--- src/rtl/cmp_pkg.sv ---
// Shared types and helpers for the chunked iterative comparator.
// The FSM states, result bundle and chunk-count helper live here so they stay consistent across files.
package cmp_pkg;

  typedef enum logic [1:0] {
    IDLE = 2'd0,
    SCAN = 2'd1,
    DONE = 2'd2
  } state_t;

  typedef struct packed {
    logic eq;
    logic neq;
    logic grt;
    logic lss;
  } result_t;

  function automatic int nchunk(input int width, input int chunk);
    return width / chunk;
  endfunction

endpackage

--- src/rtl/cmp_chunk.sv ---
// Combinational magnitude compare of one CHUNK-bit slice.
// msb_flip inverts the top bit so that the most significant slice orders two's-complement values.
module cmp_chunk #(
  parameter int CHUNK = 8
) (
  input  logic [CHUNK-1:0] a,
  input  logic [CHUNK-1:0] b,
  input  logic             msb_flip,
  output logic             gt,
  output logic             lt
);

  logic [CHUNK-1:0] flip;
  logic [CHUNK-1:0] a_adj;
  logic [CHUNK-1:0] b_adj;

  assign flip  = msb_flip ? (CHUNK'(1) << (CHUNK - 1)) : '0;
  assign a_adj = a ^ flip;
  assign b_adj = b ^ flip;
  assign gt    = a_adj > b_adj;
  assign lt    = a_adj < b_adj;

endmodule

--- src/rtl/cmp_iter.sv ---
// Iterative comparator: scans operands one chunk per cycle from the MSB end and stops
// at the first differing chunk; the result is held until the consumer takes it.
module cmp_iter
  import cmp_pkg::*;
#(
  parameter int WIDTH = 32,
  parameter int CHUNK = 8
) (
  input  logic             clk,
  input  logic             resetn,
  input  logic             in_valid,
  output logic             in_ready,
  input  logic             sign,
  input  logic [WIDTH-1:0] op1,
  input  logic [WIDTH-1:0] op2,
  output logic             out_valid,
  input  logic             out_ready,
  output logic             eq,
  output logic             neq,
  output logic             grt,
  output logic             lss
);

  localparam int NCHUNK = nchunk(WIDTH, CHUNK);
  localparam int IW     = (NCHUNK > 1) ? $clog2(NCHUNK) : 1;

  if ((WIDTH % CHUNK) != 0) begin : g_bad_chunk
    $error("cmp_iter: WIDTH must be a multiple of CHUNK");
  end

  state_t           state_reg, state_next;
  logic [IW-1:0]    idx_reg, idx_next;
  logic             sign_reg, sign_next;
  logic [WIDTH-1:0] op1_reg, op1_next;
  logic [WIDTH-1:0] op2_reg, op2_next;
  result_t          res_reg, res_next;

  logic [CHUNK-1:0] a_chunks [NCHUNK];
  logic [CHUNK-1:0] b_chunks [NCHUNK];
  logic [CHUNK-1:0] chunk_a;
  logic [CHUNK-1:0] chunk_b;
  logic             msb_flip;
  logic             chunk_gt;
  logic             chunk_lt;

  genvar gi;
  for (gi = 0; gi < NCHUNK; gi++) begin : g_slice
    assign a_chunks[gi] = op1_reg[gi*CHUNK +: CHUNK];
    assign b_chunks[gi] = op2_reg[gi*CHUNK +: CHUNK];
  end

  assign chunk_a  = a_chunks[idx_reg];
  assign chunk_b  = b_chunks[idx_reg];
  // Only the top slice carries the sign bit.
  assign msb_flip = sign_reg && (idx_reg == IW'(NCHUNK - 1));

  cmp_chunk #(.CHUNK(CHUNK)) u_chunk (
    .a        (chunk_a),
    .b        (chunk_b),
    .msb_flip (msb_flip),
    .gt       (chunk_gt),
    .lt       (chunk_lt)
  );

  always_ff @(posedge clk or negedge resetn) begin
    if (!resetn) begin
      state_reg <= IDLE;
      idx_reg   <= '0;
      sign_reg  <= 1'b0;
      op1_reg   <= '0;
      op2_reg   <= '0;
      res_reg   <= '0;
    end else begin
      state_reg <= state_next;
      idx_reg   <= idx_next;
      sign_reg  <= sign_next;
      op1_reg   <= op1_next;
      op2_reg   <= op2_next;
      res_reg   <= res_next;
    end
  end

  always_comb begin
    state_next = state_reg;
    idx_next   = idx_reg;
    sign_next  = sign_reg;
    op1_next   = op1_reg;
    op2_next   = op2_reg;
    res_next   = res_reg;
    case (state_reg)
      IDLE: begin
        if (in_valid) begin
          sign_next  = sign;
          op1_next   = op1;
          op2_next   = op2;
          idx_next   = IW'(NCHUNK - 1);
          state_next = SCAN;
        end
      end
      SCAN: begin
        if (chunk_gt || chunk_lt) begin
          res_next   = '{eq: 1'b0, neq: 1'b1, grt: chunk_gt, lss: chunk_lt};
          state_next = DONE;
        end else if (idx_reg == '0) begin
          res_next   = '{eq: 1'b1, neq: 1'b0, grt: 1'b0, lss: 1'b0};
          state_next = DONE;
        end else begin
          idx_next = idx_reg - IW'(1);
        end
      end
      DONE: begin
        if (out_ready) state_next = IDLE;
      end
      default: state_next = IDLE;
    endcase
  end

  assign in_ready  = (state_reg == IDLE);
  assign out_valid = (state_reg == DONE);
  assign eq        = res_reg.eq;
  assign neq       = res_reg.neq;
  assign grt       = res_reg.grt;
  assign lss       = res_reg.lss;

endmodule

--- config.mk ---
export PLATFORM = ihp-sg13g2
export DESIGN_NAME = cmp_iter
export DESIGN_NICKNAME = d
export VERILOG_FILES = /design/src/rtl/cmp_pkg.sv /design/src/rtl/cmp_chunk.sv /design/src/rtl/cmp_iter.sv
export SDC_FILE = /design/constraint.sdc
export NUM_CORES = 1
export LEC_CHECK = 0
export ABC_AREA = 1
export BUFFER_PORTS_ARGS = -buffer_cell sg13g2_buf_2
export CELL_PAD_IN_SITES_DETAIL_PLACEMENT = 0
export CELL_PAD_IN_SITES_GLOBAL_PLACEMENT = 1
export CORE_UTILIZATION = 41
export DETAILED_ROUTE_END_ITERATION = 10
export PLACE_DENSITY = 0.81
export SLEW_MARGIN = 20
export SYNTH_ARGS = -nofsm -noshare
export SYNTH_HDL_FRONTEND = slang
export SYNTH_SLANG_ARGS = --single-unit
--- constraint.sdc ---
create_clock -name clk -period 1.1 [get_ports clk]
set_input_delay 0 -clock clk [delete_from_list [all_inputs] [get_ports clk]]
set_output_delay 0 -clock clk [all_outputs]
set_load 0.005 [all_outputs]
Word level (Yosys, flattened, before mapping) --
Index checks and enable logic that the tools add are counted.
Storage, ports and cells: output and inout port bits 6, bits of input ports 69, bits in registers 73, word-level logic and storage cells 52
Operators by class: $lt $le $gt $ge 3, bitwise operators 3, equality and inequality tests 8, mux-type cells 18, add/sub/neg operators 1, reduce and logical (&&, ||, !) cells 10
Operators by type and width (number):
- $mux W8 | 5
- $bmux W8 S2 | 2
- $xor A8 B8 Y8 | 2
- $mux W2 | 7
- $gt A8 B8 Y1 | 1
- $lt A8 B8 Y1 | 1
- $mux W4 | 2
- $ne A2 B2 Y1 const B | 3
- $pmux W2 S3 | 1
- $eq A2 B2 Y1 const B | 2
- $logic_not A2 Y1 | 2
- $pmux W2 S2 | 1
- $reduce_and A2 Y1 | 2
- $reduce_and A4 Y1 | 1
- $reduce_bool A2 Y1 | 2
- $ge A3 B3 Y1 const B | 1
- $ne A3 B3 Y1 const B | 1
- $not A2 Y3 | 1
- $reduce_and A3 Y1 | 1
- $eq A2 B1 Y1 const B | 1
- $ne A2 B1 Y1 const B | 1
- $sub A2 B1 Y2 const B | 1
- $logic_and A1 B1 Y1 | 1
- $logic_or A1 B1 Y1 | 1

Logic depth before layout (Yosys ltp) --
Gate-level depths: netlist of the first run.
word-level depth 9, depth in mapped cells 18, mapped depth without buffers 16

Modules after synthesis --
Synthesis of the first run repeated with hierarchy kept, for this count alone.
Unflattened totals: cell total of the unflattened synthesis 332, area, all modules 6482.3 µm²
By module, submodules not included:
- cmp_iter | seq. area each 3576.2 µm², cells each 275, area each 6008.7 µm², times used 1
- cmp_chunk | seq. area each 0.0 µm², cells each 57, area each 473.6 µm², times used 1

Least setup slack after synthesis of the first run --
Ideal clock, no wire load.
kind register to register, start reg idx_reg[0], end reg idx_reg[0], setup time 119 ps, arrival 1128 ps, path buffers 2, stages on the path, launching flop included 16, required time 981 ps, period minus slack after synthesis 1247 ps, slack -147 ps, path through dfrbpq_1 -> buf_16 -> inv_16 -> buf_16 -> nand2_2 -> nor2b_2 -> nor2_1 -> nand2_2 -> nand2_2 -> nor2_2 -> nand3_1 -> nor2_2 -> nand3_1 -> nand2_2 -> nand2_1 -> nand2_1
Between the ends: longest elaborated chain between the ends 9, elaborated cells between the ends (all ways) 23, classes of those cells add/sub (1); order compare (2); eq/ne (3); mux (10); bitwise (3); reduce/logical (4)
RTL lines:
- start: declaration | RTL line cmp_iter.sv:32 | logic [IW-1:0] idx_reg, idx_next;
- start signal: assignment | RTL line cmp_iter.sv:75 | idx_reg <= idx_next;
- $not A2 Y3 (implied by the code) | RTL line cmp_iter.sv:52, cmp_iter.sv:53
- $bmux W8 S2 (on tied branches) | RTL line cmp_iter.sv:52, cmp_iter.sv:53
- $mux W8 (on tied branches) (2 in series) | RTL line cmp_iter.sv:52, cmp_iter.sv:53
- $xor A8 B8 Y8 (on tied branches) | RTL line cmp_chunk.sv:18, cmp_chunk.sv:19
- $gt A8 B8 Y1 or $lt A8 B8 Y1 (tied branches) | RTL line cmp_chunk.sv:20, cmp_chunk.sv:21
- $logic_or A1 B1 Y1 | RTL line cmp_iter.sv:101 | if (chunk_gt || chunk_lt) begin
- $ne A2 B2 Y1 (no source line)
- $reduce_and A4 Y1 (no source line)
Several ways; a longest one is shown, not always the timed one. The select of a mux whose other input is x is not followed. A chain may end at the register's enable or synchronous reset.

Worst setup path after layout of the first run --
Ends and elaborated chain as after synthesis.

==> results of run 1 <==
## how the worst max path moves through the flow
stage	from	slack, ns	cells past startpoint	to
floorplan	idx_reg[0]$_DFFE_PN0P_	-0.13	15	idx_reg[1]$_DFFE_PN0P_
global placement	idx_reg[0]$_DFFE_PN0P_	-0.31	13	grt$_DFFE_PN0P_
detailed placement	idx_reg[0]$_DFFE_PN0P_	-0.31	13	grt$_DFFE_PN0P_
CTS	idx_reg[0]$_DFFE_PN0P_	-0.30	15	idx_reg[0]$_DFFE_PN0P_
global route	idx_reg[0]$_DFFE_PN0P_	-0.44	16	idx_reg[0]$_DFFE_PN0P_
finish	idx_reg[0]$_DFFE_PN0P_	-0.34	15	idx_reg[0]$_DFFE_PN0P_
## cells by family (layout without fill, tap and decap cells)
family,after synthesis,in the layout,share of synthesized area (%)
mux,65,65,16.9
simple gates,209,209,24.8
xor+xnor,1,1,0.208
compound gates,5,5,0.651
buf+inv,32,323,6.14
flops,73,73,51.3
## worst reg2reg max path, delay by kind of cell, from the launching register on
family | cells | stage delay [ns]
buffers and inverters | 3 | 0.22
AND/OR/NAND/NOR | 12 | 0.89
flip-flops | 1 | 0.21
## cells in the final DEF (no fill, tap or decap), drive strengths merged
cell type    count
o21ai            1
nand3           33
nand2          134
and2             1
a21oi            4
dlygate4sd3     67
inv             21
dfrbpq          73
buf            235
xnor2            1
nor2b           17
nand2b           3
nor2            21
mux2            65
## routing by layer
metal	global-route usage, %	routed length [µm]	share of wire (%)
Metal2	19.6	8400	58
Metal3	10.8	5790	40
Metal4	0	205	1.4
Metal5	0	10	0.069
## per-stage QoR
stage          area (µm²)  instances
2_1_floorplan        6980        385
3_3_place_gp         8510        572
3_5_place_dp         8510        572
4_1_cts             10300        675
5_1_grt             10400        676
6_report            10400        676
## area by class of cell
cell class              count  share of cell area [%]
clock inverters             7                   0.367
repair buffers            277                    30.2
clock buffers              25                    4.33
flip-flops and latches     73                    34.5
inverters                  14                    1.15
multi-input cells         280                    29.5
## power groups by stage
stage / sequential [µW] / clock [µW] / combinational (µW)
2_1_floorplan: 5760 / 0 / 3690
3_3_place_gp: 5900 / 0 / 5420
3_5_place_dp: 5930 / 0 / 5510
4_1_cts: 5920 / 1990 / 6100
5_1_grt: 6030 / 2100 / 6820
6_report: 5900 / 1950 / 6230
## timing repair
action,4_1_cts,5_1_grt
endpoints found under the setup margin,8,16
resized for setup,29,13
hold endpoints to repair,67,0
setup buffers,4,1
hold buffers,67,0
pin swaps,9,11
==> results.json, run 1 <==
{
  "status": "complete, but fails checks",
  "violations": "max-fanout violations, negative setup slack",
  "cp_slowest_stage_delay_ns": 0.21,
  "holdPathEnd": "op2_reg[1]$_DFFE_PN0P_",
  "critical_path_buf_inv_count": 3,
  "final_net_count": 732,
  "diodes": 0,
  "grt_start_max_net_pins": 17,
  "required_ns": 1.32,
  "fill_cells": 841,
  "area_growth_pct": 49.0,
  "firstDrtPassIters": 4,
  "grt_setup_unrepaired": "true",
  "place.gp.congestion": 0.492,
  "vias": 3418,
  "min_from": "in_valid",
  "rrSetupSlack_ns": -0.34,
  "worstReg2RegEnd": "idx_reg[0]$_DFFE_PN0P_",
  "fmax_mhz": 696,
  "power_frac_clock_pct": 13.9,
  "sequentialPowerShare_pct": 41.9,
  "yosysWarningCount": 1,
  "start_kind": "flip-flop",
  "setup_tns_ns": -2.41,
  "finalSetupViolations": 8,
  "drv_slew": 0,
  "worstMarginPinSlew_ns": 0.233,
  "drt_iter0_markers": 140,
  "post-route-period-util_pct": 131,
  "num_rows": 34,
  "seqCellArea_um2": 3580,
  "first_global_vias": 3645,
  "synth_seq_area_share_pct": 51.3,
  "antenna_found_initial": 0,
  "fanout_violations": 1,
  "synth_cells": 385,
  "yosysUniqueCellTypes": 21,
  "grt.total_usage_pct": 7.36,
  "synth_top_area_share_pct": 51.3,
  "cp_top_family": "simple AND/OR/NAND/NOR gates",
  "cts_tree": "built",
  "holdPathStages": 4,
  "pwr-share-comb_pct": 44.2,
  "ctsHtreeMaxLevel": 4,
  "switching_share_pct": 28.7,
  "irDropWorstVdd_mv": 21.4,
  "layout-drive-gt1-share_pct": 27.2,
  "synth-main-ff-cell": "dfrbpq_1",
  "start_util_pct": 41.7,
  "final_core_utilization_pct": 62.1,
  "yosysTopAreaCell": "dfrbpq_1",
  "hold-worst-slack_ns": 0.0709,
  "routedWlPerCell_um": 21.3,
  "gr-total-overflow": 0,
  "hold_class": "input pin to flip-flop",
  "pre_cts_slack_ns": -0.315,
  "cts_buffers": 17,
  "switching_power_uw": 4040,
  "ys_seq_elements": 73,
  "path_class": "flip-flop to flip-flop",
  "fin_ws_ns": -0.336,
  "path_cells": "buf_8 > inv_16 > buf_16 > nand2_2 > nand3_1 > nand2_2 > nand2b_1 > nand3_1 > nor2_2 > nand2_2 > nor2_2 > nand3_1 > nand2_2 > nand2_2 > nand2_2",
  "dieWidth_um": 165,
  "core-area_um2": 16700,
  "path_clk_slew_ns": 0.03,
  "clock_skew_ns": 0.00746,
  "pwr_density_cell_nw_per_um2": 1360,
  "multi_input_area_um2": 3060,
  "die_area_um2": 27400,
  "r2r-start": "idx_reg[0]$_DFFE_PN0P_",
  "ff2ff_path_depth": 15,
  "wl_mm": 14.4,
  "fp.dieH_um": 165,
  "synthesis.nets": 454,
  "cp-end-kind": "flip-flop",
  "slew_headroom_pct": 90.7,
  "drv_cap": 0,
  "finalPower_uw": 14100,
  "cts-root-buf": "buf_4",
  "synth_area_leaders": "dfrbpq_1 51%, mux2_1 17%, nand2_1 11%",
  "post-route-drc-count": 0,
  "yosysMostFrequentCell": "nand2_1",
  "cts_max_path_buffers": 2,
  "cp_common_cell": "nand2_2",
  "slowest_stage": "dfrbpq_2",
  "hpwl_mm": 11.0,
  "arrival_ns": 1.65,
  "avgSynthCellArea_um2": 18.1,
  "post-route-min-period_ns": 1.44,
  "io_buffers": 74,
  "clkSinkCount": 73,
  "tapCellCount": 0,
  "hold_viol": 0,
  "synth_commonest_cells": "110 x nand2_1, 73 x dfrbpq_1, 65 x mux2_1",
  "ios": 75,
  "synthesis.area_um2": 6970,
  "grt_pass1_wl_mm": 22.8,
  "cp_max_fo": 8,
  "intPower_uw": 10000,
  "p_leak_uw": 0.490,
  "ant_nets": 0,
  "via_per_inst": 5.06,
  "clk_latency_ns": 0.33
}
Note: power is estimated with default switching activity, not from simulation.
==> run 2: changes to the inputs <==
Settings changed: GPL_TIMING_DRIVEN from default to 0.
==> run 2 against run 1 <==
Against the previous run: clock skew rose by 0.0033 ns; highest routed layer is now Metal4; count of clock-buffer cells in the layout is the same; largest power group is now registers; core utilization is 3.2 points lower; die area stayed put; critical path depth up 2; fmax is 7.8% lower; via count down 4.0%; combinational power shrank 8.3%; final cell count is 11% lower; first-iteration DRC count increased by 16%; sequential power hardly changed; final area is 5.1% lower; the flow still finishes with violations (max-fanout violations, negative setup slack); critical path type unchanged.
==> results.json, run 2 (synthesis gave the netlist of run 1 again) <==
{
  "cts_tree": "built",
  "antenna_found_initial": 0,
  "wl_mm": 15.2,
  "irDropWorstVdd_mv": 20.8,
  "final_cell_count_no_fill": 603,
  "worstMarginPinSlew_ns": 0.253,
  "post-route-min-period_ns": 1.56,
  "ios": 75,
  "final_core_utilization_pct": 59.0,
  "finalPower_uw": 13600,
  "ctsHtreeMaxLevel": 4,
  "holdPathStages": 4,
  "vias": 3281,
  "die_area_um2": 27400,
  "slew_headroom_pct": 89.9,
  "cts_buffers": 17,
  "dieWidth_um": 165,
  "cts_max_path_buffers": 2,
  "pwr_density_cell_nw_per_um2": 1380,
  "start_kind": "flip-flop",
  "drv_cap": 0,
  "grt_pass1_wl_mm": 23.5,
  "fill_cells": 870,
  "clk_latency_ns": 0.34,
  "area_growth_pct": 41.4,
  "path_class": "flip-flop to flip-flop",
  "hold_class": "input pin to flip-flop",
  "clkSinkCount": 73,
  "fmax_mhz": 642,
  "hold_viol": 0,
  "grt_setup_unrepaired": "true",
  "drt_iter0_markers": 163,
  "firstDrtPassIters": 4,
  "cts-root-buf": "buf_4",
  "post-route-drc-count": 0,
  "ant_nets": 0,
  "tapCellCount": 0,
  "cp-end-kind": "flip-flop",
  "core-area_um2": 16700,
  "place.gp.congestion": 0.499,
  "first_global_vias": 3537,
  "violations": "max-fanout violations, negative setup slack",
  "cp_max_fo": 8,
  "io_buffers": 74,
  "diodes": 0,
  "required_ns": 1.32,
  "num_rows": 34,
  "finalSetupViolations": 9,
  "path_clk_slew_ns": 0.03,
  "ff2ff_path_depth": 17,
  "fin_ws_ns": -0.457,
  "hpwl_mm": 11.4,
  "start_util_pct": 41.7,
  "fanout_violations": 1,
  "drv_slew": 0,
  "final_cell_mix": "91 x nand2_1, 88 x buf_2, 71 x dfrbpq_1",
  "hold-worst-slack_ns": 0.0279,
  "post-route-period-util_pct": 142,
  "fp.dieH_um": 165,
  "arrival_ns": 1.78,
  "p_leak_uw": 0.519,
  "gr-total-overflow": 0,
  "grt_start_max_net_pins": 17,
  "layout-drive-gt1-share_pct": 31.3,
  "grt.total_usage_pct": 7.92,
  "via_per_inst": 5.44,
  "clock_skew_ns": 0.0108,
  "dp_cells": 490,
  "pre_cts_slack_ns": -0.958,
  "routedWlPerCell_um": 25.2,
  "layout_commonest_cell": "nand2_1",
  "status": "complete, but fails checks",
  "final_net_count": 659
}
==> run 2: changes by cell type in the layout (fill, tap and decap cells not counted), moves of 3 or more <==
cell	delta
buf_2	+6
inv_1	+3
buf_1	-82
nor2b_2	-4
nor2b_1	+4
inv_2	-3
buf_4	+6
==> run 2: what timing repair did <==
item	CTS	global route
pin swaps	14	19
setup buffers	12	4
endpoints found under the setup margin	63	56
endpoints found under the hold margin	66	0
gates resized for setup	50	29
hold buffers	66	0
==> run 2: layout make-up <==
class                      count  area [µm²]  share of cell area (%)
inverter                      14         114                    1.16
multi-input combinational    280        3060                    31.0
clock buffer                  25         450                    4.56
buffer                        17         285                    2.89
timing repair buffer         187        2340                    23.7
sequential                    73        3580                    36.3
clock inverter                 7        38.1                   0.387
==> run 2: per-layer routing <==
metal	track usage (%)	share of wire, %	wire length, µm	up-vias
Metal4	0.236	2.6	400	0
Metal3	12.3	43	6460	69
Metal2	20.0	55	8330	1476
Metal5	0	0	0	-
Metal1	-	-	-	1736
==> run 2: worst paths after layout <==
check                                       start                      end  slack (ns)
max                        idx_reg[0]$_DFFE_PN0P_   idx_reg[0]$_DFFE_PN0P_       -0.46
max reg2reg                idx_reg[0]$_DFFE_PN0P_   idx_reg[0]$_DFFE_PN0P_       -0.46
max in group asynchronous                  resetn  op2_reg[26]$_DFFE_PN0P_        0.50
min reg2reg                       lss$_DFFE_PN0P_          lss$_DFFE_PN0P_        0.29
min in group asynchronous                  resetn     sign_reg$_DFFE_PN0P_        0.16
min                                      in_valid  op2_reg[14]$_DFFE_PN0P_        0.03
==> run 2: worst max-delay path, stage by stage, from the launching register on <==
cell      delay (ns)
dfrbpq_2        0.20
buf_16          0.09
buf_1           0.08
buf_8           0.08
buf_8           0.08
nand2_1         0.04
nand3_1         0.11
nand2_2         0.07
inv_1           0.04
nand2_2         0.03
nand3_1         0.09
nor2_2          0.08
nand2_2         0.05
nor2_2          0.08
nand3_1         0.15
nand2_2         0.08
nand2_2         0.06
nand2_1         0.03
==> run 2: per-stage QoR <==
| stage | instance area, µm² | setup TNS (ns) |
|---|---|---|
| after floorplan | 6980 | -0.765 |
| after global placement | 7650 | -6.46 |
| after detailed placement | 7870 | -16.10 |
| after CTS | 9720 | -3.28 |
| after global routing | 9860 | -5.66 |
| final | 9860 | -3.45 |
==> run 2: report_power, final <==
group	switching [µW]	internal (µW)	total, µW
combinational	2690	3020	5710
sequential	501	5400	5900
clock	754	1200	1950
total	3940	9620	13600
==> run 3: changes to the inputs <==
Settings changed: BUFFER_PORTS_ARGS -buffer_cell sg13g2_buf_2 to default, CORE_UTILIZATION 41 to 45, DONT_BUFFER_PORTS from default to 1, PLACE_DENSITY 0.81 to 0.8.
==> run 3 against run 2 <==
Against the previous run: the flow finishes with violations (negative hold slack, max-fanout violations, negative setup slack); global-route usage down 0.092 points; fmax is 3.4% higher; sequential share of layout area rose by 3.5 points; core utilization increased by 1.1 points; worst hold slack lost 0.25 ns; count of clock-buffer cells in the layout is 8 lower; final cell count decreased by 16%; sequential cell count is the same; via count down 14%; critical endpoint unchanged; highest routed layer unchanged.
==> results.json, run 3 (synthesis gave the netlist of run 1 again) <==
{
  "start_util_pct": 46.5,
  "crit_cells": 16,
  "final_cell_mix": "93 x nand2_1, 71 x dfrbpq_1, 67 x dlygate4sd3_1",
  "wl_mm": 14.3,
  "path_class": "flip-flop to flip-flop",
  "worstMarginPinSlew_ns": 0.194,
  "cp_slowest_stage_delay_ns": 0.21,
  "tapCellCount": 0,
  "clkSinkCount": 73,
  "hpwl_mm": 9.99,
  "arrival_ns": 1.72,
  "slew_headroom_pct": 92.3,
  "cts_max_path_buffers": 2,
  "start_kind": "flip-flop",
  "finalSetupViolations": 24,
  "place.gp.congestion": 0.502,
  "final_net_count": 569,
  "first_global_vias": 3070,
  "ctsHtreeMaxLevel": 4,
  "path_cells": "buf_16 > inv_16 > buf_8 > buf_8 > nand2_1 > nand3_1 > nand2_2 > nand2b_1 > nand3_1 > nor2_2 > nand2_2 > nor2_2 > nand3_1 > nand2_2 > nand2_1 > nand2_1",
  "io_buffers": 0,
  "hold_class": "input pin to async pin",
  "grt.total_usage_pct": 7.83,
  "hold-worst-slack_ns": -0.227,
  "cp_max_fo": 8,
  "post-route-drc-count": 0,
  "via_per_inst": 5.56,
  "critPathCapture": "idx_reg[0]$_DFFE_PN0P_",
  "drv_slew": 0,
  "r2r-start": "idx_reg[0]$_DFFE_PN0P_",
  "post_dp_cell_area_um2": 7110,
  "required_ns": 1.31,
  "violations": "negative hold slack, max-fanout violations, negative setup slack",
  "cts-root-buf": "buf_4",
  "diodes": 0,
  "path_clk_slew_ns": 0.03,
  "fmax_mhz": 665,
  "ff2ff_path_depth": 16,
  "firstDrtPassIters": 4,
  "gr-total-overflow": 0,
  "fanout_violations": 1,
  "cts_buffers": 17,
  "antenna_found_initial": 0,
  "cp_top_family": "simple AND/OR/NAND/NOR gates",
  "ios": 75,
  "final_area_um2": 9000,
  "grt_start_max_net_pins": 74,
  "fill_cells": 750,
  "slowest_stage": "dfrbpq_2",
  "core-area_um2": 15000,
  "fp.dieH_um": 159,
  "post-route-min-period_ns": 1.50,
  "fin_ws_ns": -0.405,
  "rrSetupSlack_ns": -0.40,
  "clk_latency_ns": 0.34,
  "die_area_um2": 25400,
  "dieWidth_um": 159,
  "hold_viol": 73,
  "cp-end-kind": "flip-flop",
  "critical_path_buf_inv_count": 4,
  "drt_iter0_markers": 99,
  "worstSetupStartpoint": "idx_reg[0]$_DFFE_PN0P_",
  "ant_nets": 0,
  "cts_tree": "built",
  "layout-drive-gt1-share_pct": 21.0,
  "area_growth_pct": 29.0,
  "post-route-period-util_pct": 137,
  "layout_commonest_cell": "nand2_1",
  "clock_skew_ns": 0.00514,
  "vias": 2808,
  "status": "complete, but fails checks",
  "worstReg2RegEnd": "idx_reg[0]$_DFFE_PN0P_",
  "hold_buffers": 67,
  "drv_cap": 0,
  "num_rows": 32,
  "routedWlPerCell_um": 28.3,
  "grt_setup_unrepaired": "true",
  "grt_pass1_wl_mm": 21.8
}
==> run 3: changes by cell type in the layout (fill, tap and decap cells not counted) <==
cell,change
nand2_2,-2
nor2_2,-2
a21oi_2,+1
dlygate4sd3_1,+1
buf_1,-19
buf_4,-1
buf_2,-79
nor2_1,+2
nand2_1,+2
a21oi_1,-1
==> run 3: through the flow <==
step	TNS, ns	setup WS (ns)	cells	utilization [%]
floorplan	-0.765	-0.130	385	-
global placement	-6.19	-0.336	385	46.6
detailed placement	-19.29	-0.971	403	47.4
CTS	-5.43	-0.412	501	59.4
global route	-7.62	-0.541	505	60.1
finish	-3.72	-0.405	505	60.1
==> run 3: worst min path at each step <==
| stage | from | endpoint | slack [ns] |
|---|---|---|---|
| final | resetn | eq$_DFFE_PN0P_ | -0.23 |
| after global placement | op1[1] | op1_reg[1]$_DFFE_PN0P_ | 0.13 |
| after detailed placement | op1[25] | op1_reg[25]$_DFFE_PN0P_ | 0.13 |
| after floorplan | resetn | eq$_DFFE_PN0P_ | 0.1 |
| after CTS | resetn | eq$_DFFE_PN0P_ | -0.20 |
| after global routing | resetn | eq$_DFFE_PN0P_ | -0.22 |
==> run 3: cell type report <==
type	count	area [µm²]	area share (%)
repair buffers	97	1550	17.2
flip-flops and latches	73	3580	39.8
clock inverters	7	38.1	0.424
multi-input cells	280	3050	33.9
inverters	14	114	1.27
clock buffers	17	392	4.36
plain buffers	17	274	3.05
==> run 3: timing repair <==
action                                  CTS  global route
gates resized for setup                  52            14
hold endpoints to repair                139            73
endpoints found under the setup margin   63            58
setup buffers                             8             4
pin swaps                                14            13
==> run 3: routing by layer <==
| metal | GRT usage (%) | up-vias | routed length, µm |
|---|---|---|---|
| Metal5 | 0 | - | 0 |
| Metal4 | 0 | 0 | 156 |
| Metal3 | 12.6 | 28 | 6350 |
| Metal2 | 19.5 | 1230 | 7770 |
| Metal1 | - | 1550 | - |
==> run 3: worst reg2reg max path, stage by stage, from the launching register on <==
cell and delay, ns:
dfrbpq_2 0.21, buf_16 0.09, inv_16 0.04, buf_8 0.07, buf_8 0.08, nand2_1 0.03, nand3_1 0.08, nand2_2 0.07
nand2b_1 0.08, nand3_1 0.10, nor2_2 0.08, nand2_2 0.05, nor2_2 0.09, nand3_1 0.15, nand2_2 0.08, nand2_1 0.06
nand2_1 0.04
Power of run 3 is left out: the tool's default activity adds up to more than one toggle a clock period on the data nets, which glitch-free logic cannot reach.
